### src/rtl/alu_input_ctrl.sv
// ALU front end: synchronises and debounces three push-buttons, turns each debounced
// press into a one-cycle load strobe and captures the switch bank into A, B or the opcode.
module alu_input_ctrl #(
  parameter int NB_DATA     = 8,
  parameter int NB_OP       = 6,
  parameter int DBNC_CYCLES = 1000000
) (
  input  logic               clk,
  input  logic               i_rst_n,
  input  logic [2:0]         i_btn,
  input  logic [NB_DATA-1:0] i_sw_data,
  input  logic [NB_OP-1:0]   i_sw_op,
  output logic [NB_DATA-1:0] o_data_a,
  output logic [NB_DATA-1:0] o_data_b,
  output logic [NB_OP-1:0]   o_op,
  output logic [2:0]         o_load,
  output logic [2:0]         o_btn_db
);

  localparam int NB_CNT = $clog2(DBNC_CYCLES);
  localparam logic [NB_CNT-1:0] CNT_LAST = NB_CNT'(DBNC_CYCLES - 1);

  logic [2:0]        sync_1;
  logic [2:0]        sync_2;
  logic [2:0]        btn_db_prev;
  logic [NB_CNT-1:0] dbnc_cnt [3];
  logic [2:0]        press;
  logic [2:0]        load_sel;

  // A level is accepted only after DBNC_CYCLES consecutive samples disagree with the
  // current debounced level; any sample that agrees restarts the count.
  always_ff @(posedge clk or negedge i_rst_n) begin
    if (!i_rst_n) begin
      sync_1      <= '0;
      sync_2      <= '0;
      o_btn_db    <= '0;
      btn_db_prev <= '0;
      for (int i = 0; i < 3; i++) dbnc_cnt[i] <= '0;
    end else begin
      sync_1      <= i_btn;
      sync_2      <= sync_1;
      btn_db_prev <= o_btn_db;
      for (int i = 0; i < 3; i++) begin
        if (sync_2[i] == o_btn_db[i]) begin
          dbnc_cnt[i] <= '0;
        end else if (dbnc_cnt[i] == CNT_LAST) begin
          o_btn_db[i] <= sync_2[i];
          dbnc_cnt[i] <= '0;
        end else begin
          dbnc_cnt[i] <= dbnc_cnt[i] + 1'b1;
        end
      end
    end
  end

  assign press = o_btn_db & ~btn_db_prev;

  // Coincident presses are resolved A > B > OP; the losers are dropped, not queued.
  always_comb begin
    load_sel = 3'b000;
    if (press[0])      load_sel = 3'b001;
    else if (press[1]) load_sel = 3'b010;
    else if (press[2]) load_sel = 3'b100;
  end

  always_ff @(posedge clk or negedge i_rst_n) begin
    if (!i_rst_n) begin
      o_data_a <= '0;
      o_data_b <= '0;
      o_op     <= '0;
      o_load   <= '0;
    end else begin
      o_load <= load_sel;
      if (load_sel[0]) o_data_a <= i_sw_data;
      if (load_sel[1]) o_data_b <= i_sw_data;
      if (load_sel[2]) o_op     <= i_sw_op;
    end
  end

endmodule
### config.mk
export PLATFORM = asap7
export DESIGN_NAME = alu_input_ctrl
export DESIGN_NICKNAME = d
export VERILOG_FILES = /design/src/rtl/alu_input_ctrl.sv
export SDC_FILE = /design/constraint.sdc
export NUM_CORES = 1
export LEC_CHECK = 0
export ABC_AREA = 1
export BUFFER_PORTS_ARGS = -buffer_cell BUFx2_ASAP7_75t_R
export CORE_ASPECT_RATIO = 1.4
export CORE_UTILIZATION = 35
export CORNER = TC
export DETAILED_ROUTE_END_ITERATION = 6
export PLACE_DENSITY = 0.51
export SLEW_MARGIN = 20
export SYNTH_ARGS = -nofsm -noshare
export SYNTH_HDL_FRONTEND = slang
export SYNTH_SLANG_ARGS = --single-unit
### constraint.sdc
# times in ps, capacitances in fF
create_clock -name clk -period 720 [get_ports clk]
set_clock_uncertainty 5 [all_clocks]
set_input_delay 108 -clock clk [delete_from_list [all_inputs] [get_ports clk]]
set_output_delay 108 -clock clk [all_outputs]
set_load 5 [all_outputs]
==> results.yml <==
worst_setup_path:
  cp.buffers_inverters: 2
  cp_data_required_time_ps: 607
  path_delay_family: "buffers and inverters"
  endpoint_kind: "output pin"
  crit_arrival_ps: 236
  critPathKind: "reg -> out"
  max_stage_delay_ps: 69
  crit_fanout: 12
  slowest_stage: "DFFASRHQNx1"
  cp_cell_sequence: "INVx1 > BUFx2"
  startpoint_type: "register"
pwr:
  peakVddDrop_mv: 0.9789
  power_w: 0.0002068
  p_per_area_mw_per_mm2: 2204
  leakage_nw: 60.41
clock_tree:
  cts_inserted_buffers: 9
  cts-resized-gates: 0
  h-tree-depth: 3
  clk_latency_ps: 70
  clk_pin_slew_ps: 34
  cts_root_buffer: "BUFx4"
  hold_buffers: 0
  post_cts.repair.setup_buffers: 0
  clk_path_buf_depth: 2
  clock_sinks: 97
  cts_tree: "done"
routing:
  drc: 0
  drtIter0Drc: 81
  highest_layer: "M5"
  wl_um: 1385
  wl_m4_um: 62
  viasPerCell: 5.814
  ant_nets: 0
  vias: 4948
  routed-wl-m3_um: 722
  drtPass1Iterations: 4
  m2_length_um: 564
  avgRoutedWirePerCell_um: 1.627
cells_and_area:
  synthToLayoutAreaGrowth_pct: 14.00
  regArea_sq_um: 36.77
  antenna_cells: 0
  stdcell_count: 851
  drive_gt1_share_pct: 20.31
  fillCellCount: 1185
  nets: 733
  multiInputGateArea_sq_um: 39.23
floorplan:
  coreArea_sq_um: 230.0
  die_w_um: 14.96
  start_util_pct: 35.78
  boundaryPins: 47
  row_count: 66
  die_h_um: 20.14
  die_area_sq_um: 301.3
timing:
  whs_ps: 29.90
  slew-limit-headroom_pct: 52.29
  final_max_slew_viol_count: 0
  max_freq_mhz: 2867
  worst_pin_slew_ps: 152.7
  rsz0062_at_grt: "false"
  period_minus_slack_ps: 348.7
  setup_viol: 0
  fin_setup_tns_ps: 0
  finalCritPeriodShare_pct: 48.44
  hold_violations: 0
yosys:
  yosysTopAreaCellShare_pct: 44.68
  netlist_instances: 574
  async_flop_share_pct: 100.0
  synth_area_leaders: "DFFASRHQNx1 (45%), NOR2x1 (8.6%), NAND2x1 (6.2%), INVx1 (5.2%), NAND3x1 (4.5%)"
  synth_top_area_cell: "DFFASRHQNx1"
  avgSynthCellArea_sq_um: 0.1434
  ys_ff_latch: 97
  netlist_top_cells_count: "DFFASRHQNx1 (97), INVx1 (97), NOR2x1 (81), NAND2x1 (58), AND3x1 (30)"
  yosysSeqAreaShare_pct: 44.68
  synthFlopType: "DFFASRHQNx1"
  yosysWarnings: 1
  ys_types: 26
  syn-cell-area_sq_um: 82.29
global_route:
  grt_pass1_vias: 4811
  grt_pass1_wl_um: 2294
  grt_use_total_pct: 5.815
  grt_max_degree: 51
  overflow: 0
outcome:
  outcome: "finished, final reports clean"
placed_design:
  port_buffers: 46
  dpl.hpwl_um: 1056
  dp_cells: 835
  place_congestion: 0.5277
run:
  max_cap_violations: 0
worst_hold_path:
  hold_path_class: "in -> reg"
==> kinds of logic after synthesis <==
kind of cell    share of synthesized area (%)
compound gates                          11.61
xor+xnor                                1.364
buf+inv                                 7.583
flops                                   44.68
other cells                           0.05315
simple gates                            34.71
==> through the flow <==
| step | cell area [sq um] | setup slack [ps] | util (%) |
|---|---|---|---|
| 2_1_floorplan | 86.49 | 479.8 | - |
| 5_1_grt | 93.81 | 358.1 | 40.79 |
| 4_1_cts | 93.81 | 368.0 | 40.79 |
| 6_report | 93.81 | 371.3 | 40.79 |
| 3_5_place_dp | 91.97 | 415.9 | 39.99 |
| 3_3_place_gp | 91.97 | 423.4 | 39.99 |
==> final timing paths <==
path / from / to / slack [ps] / cells after the start
setup / recovery: o_btn_db[0] / o_btn_db[0] / 371 / 2
hold / removal: i_btn[1] / sync_1[1] / 30 / 1
setup reg to reg: o_btn_db[0] / o_data_b[4] / 409 / 5
hold reg to reg: sync_1[2] / sync_2[2] / 35 / 1
max in group asynchronous: i_rst_n / o_data_a[7] / 513 / 2
min in group asynchronous: i_rst_n / o_data_b[1] / 48 / 1
==> state kept, by name, indices dropped and copies added, names as in the netlist, 6 cells and up <==
name,flops
o_data_b,8
o_data_a,8
o_op,6
dbnc_cnt,60
==> layer usage <==
layer,vias to the layer above,track usage (%)
M1,1955,-
M2,2813,12.80
M3,148,12.34
M4,32,1.297
M5,0,1.820
M6,0,0
M7,-,0
==> cell usage in the layout, fill, tap and decap left out, types with 2 or more instances in the layout <==
| master | n |
|---|---|
| NAND2x1 | 58 |
| INVx2 | 3 |
| NAND2x2 | 17 |
| XOR2x2 | 7 |
| OAI21x1 | 21 |
| OR2x4 | 2 |
| AND2x2 | 12 |
| NOR2x1 | 81 |
| AND3x4 | 4 |
| INVx1 | 97 |
| AO21x1 | 29 |
| AOI21x1 | 26 |
| INVx6 | 4 |
| OA21x2 | 12 |
| NOR2x2 | 18 |
| AO21x2 | 3 |
| BUFx2 | 45 |
| OR2x2 | 4 |
| DFFASRHQNx1 | 97 |
| AND3x1 | 30 |
| TIEHIx1 | 97 |
| NOR3x1 | 14 |
| NAND3x1 | 23 |
| BUFx4 | 9 |
| BUFx3 | 2 |
==> worst reg2reg max path, stage by stage, from the launching register on <==
cell and delay, ps:
DFFASRHQNx1 66, INVx1 43, NAND2x2 46, AND3x1 91, NOR2x1 27, AO21x1 27
==> power by group <==
| group | internal [W] | switching, W | total, W |
|---|---|---|---|
| Sequential | 0.0000908 | 0.00000179 | 0.0000927 |
| Clock | 0.0000347 | 0.0000630 | 0.0000978 |
| Combinational | 0.00000414 | 0.0000122 | 0.0000164 |
| Total | 0.000130 | 0.0000770 | 0.000207 |
==> area by class of cell <==
cell class / count / area share (%)
flip-flops and latches: 97 / 39.20
repair buffers: 47 / 3.684
clock buffers: 10 / 1.197
inverters: 100 / 4.709
well taps: 132 / 4.103
multi-input cells: 362 / 41.82
tie cells: 97 / 4.523
clock inverters: 6 / 0.7616
No activity file was read; power rests on OpenSTA's default activity.
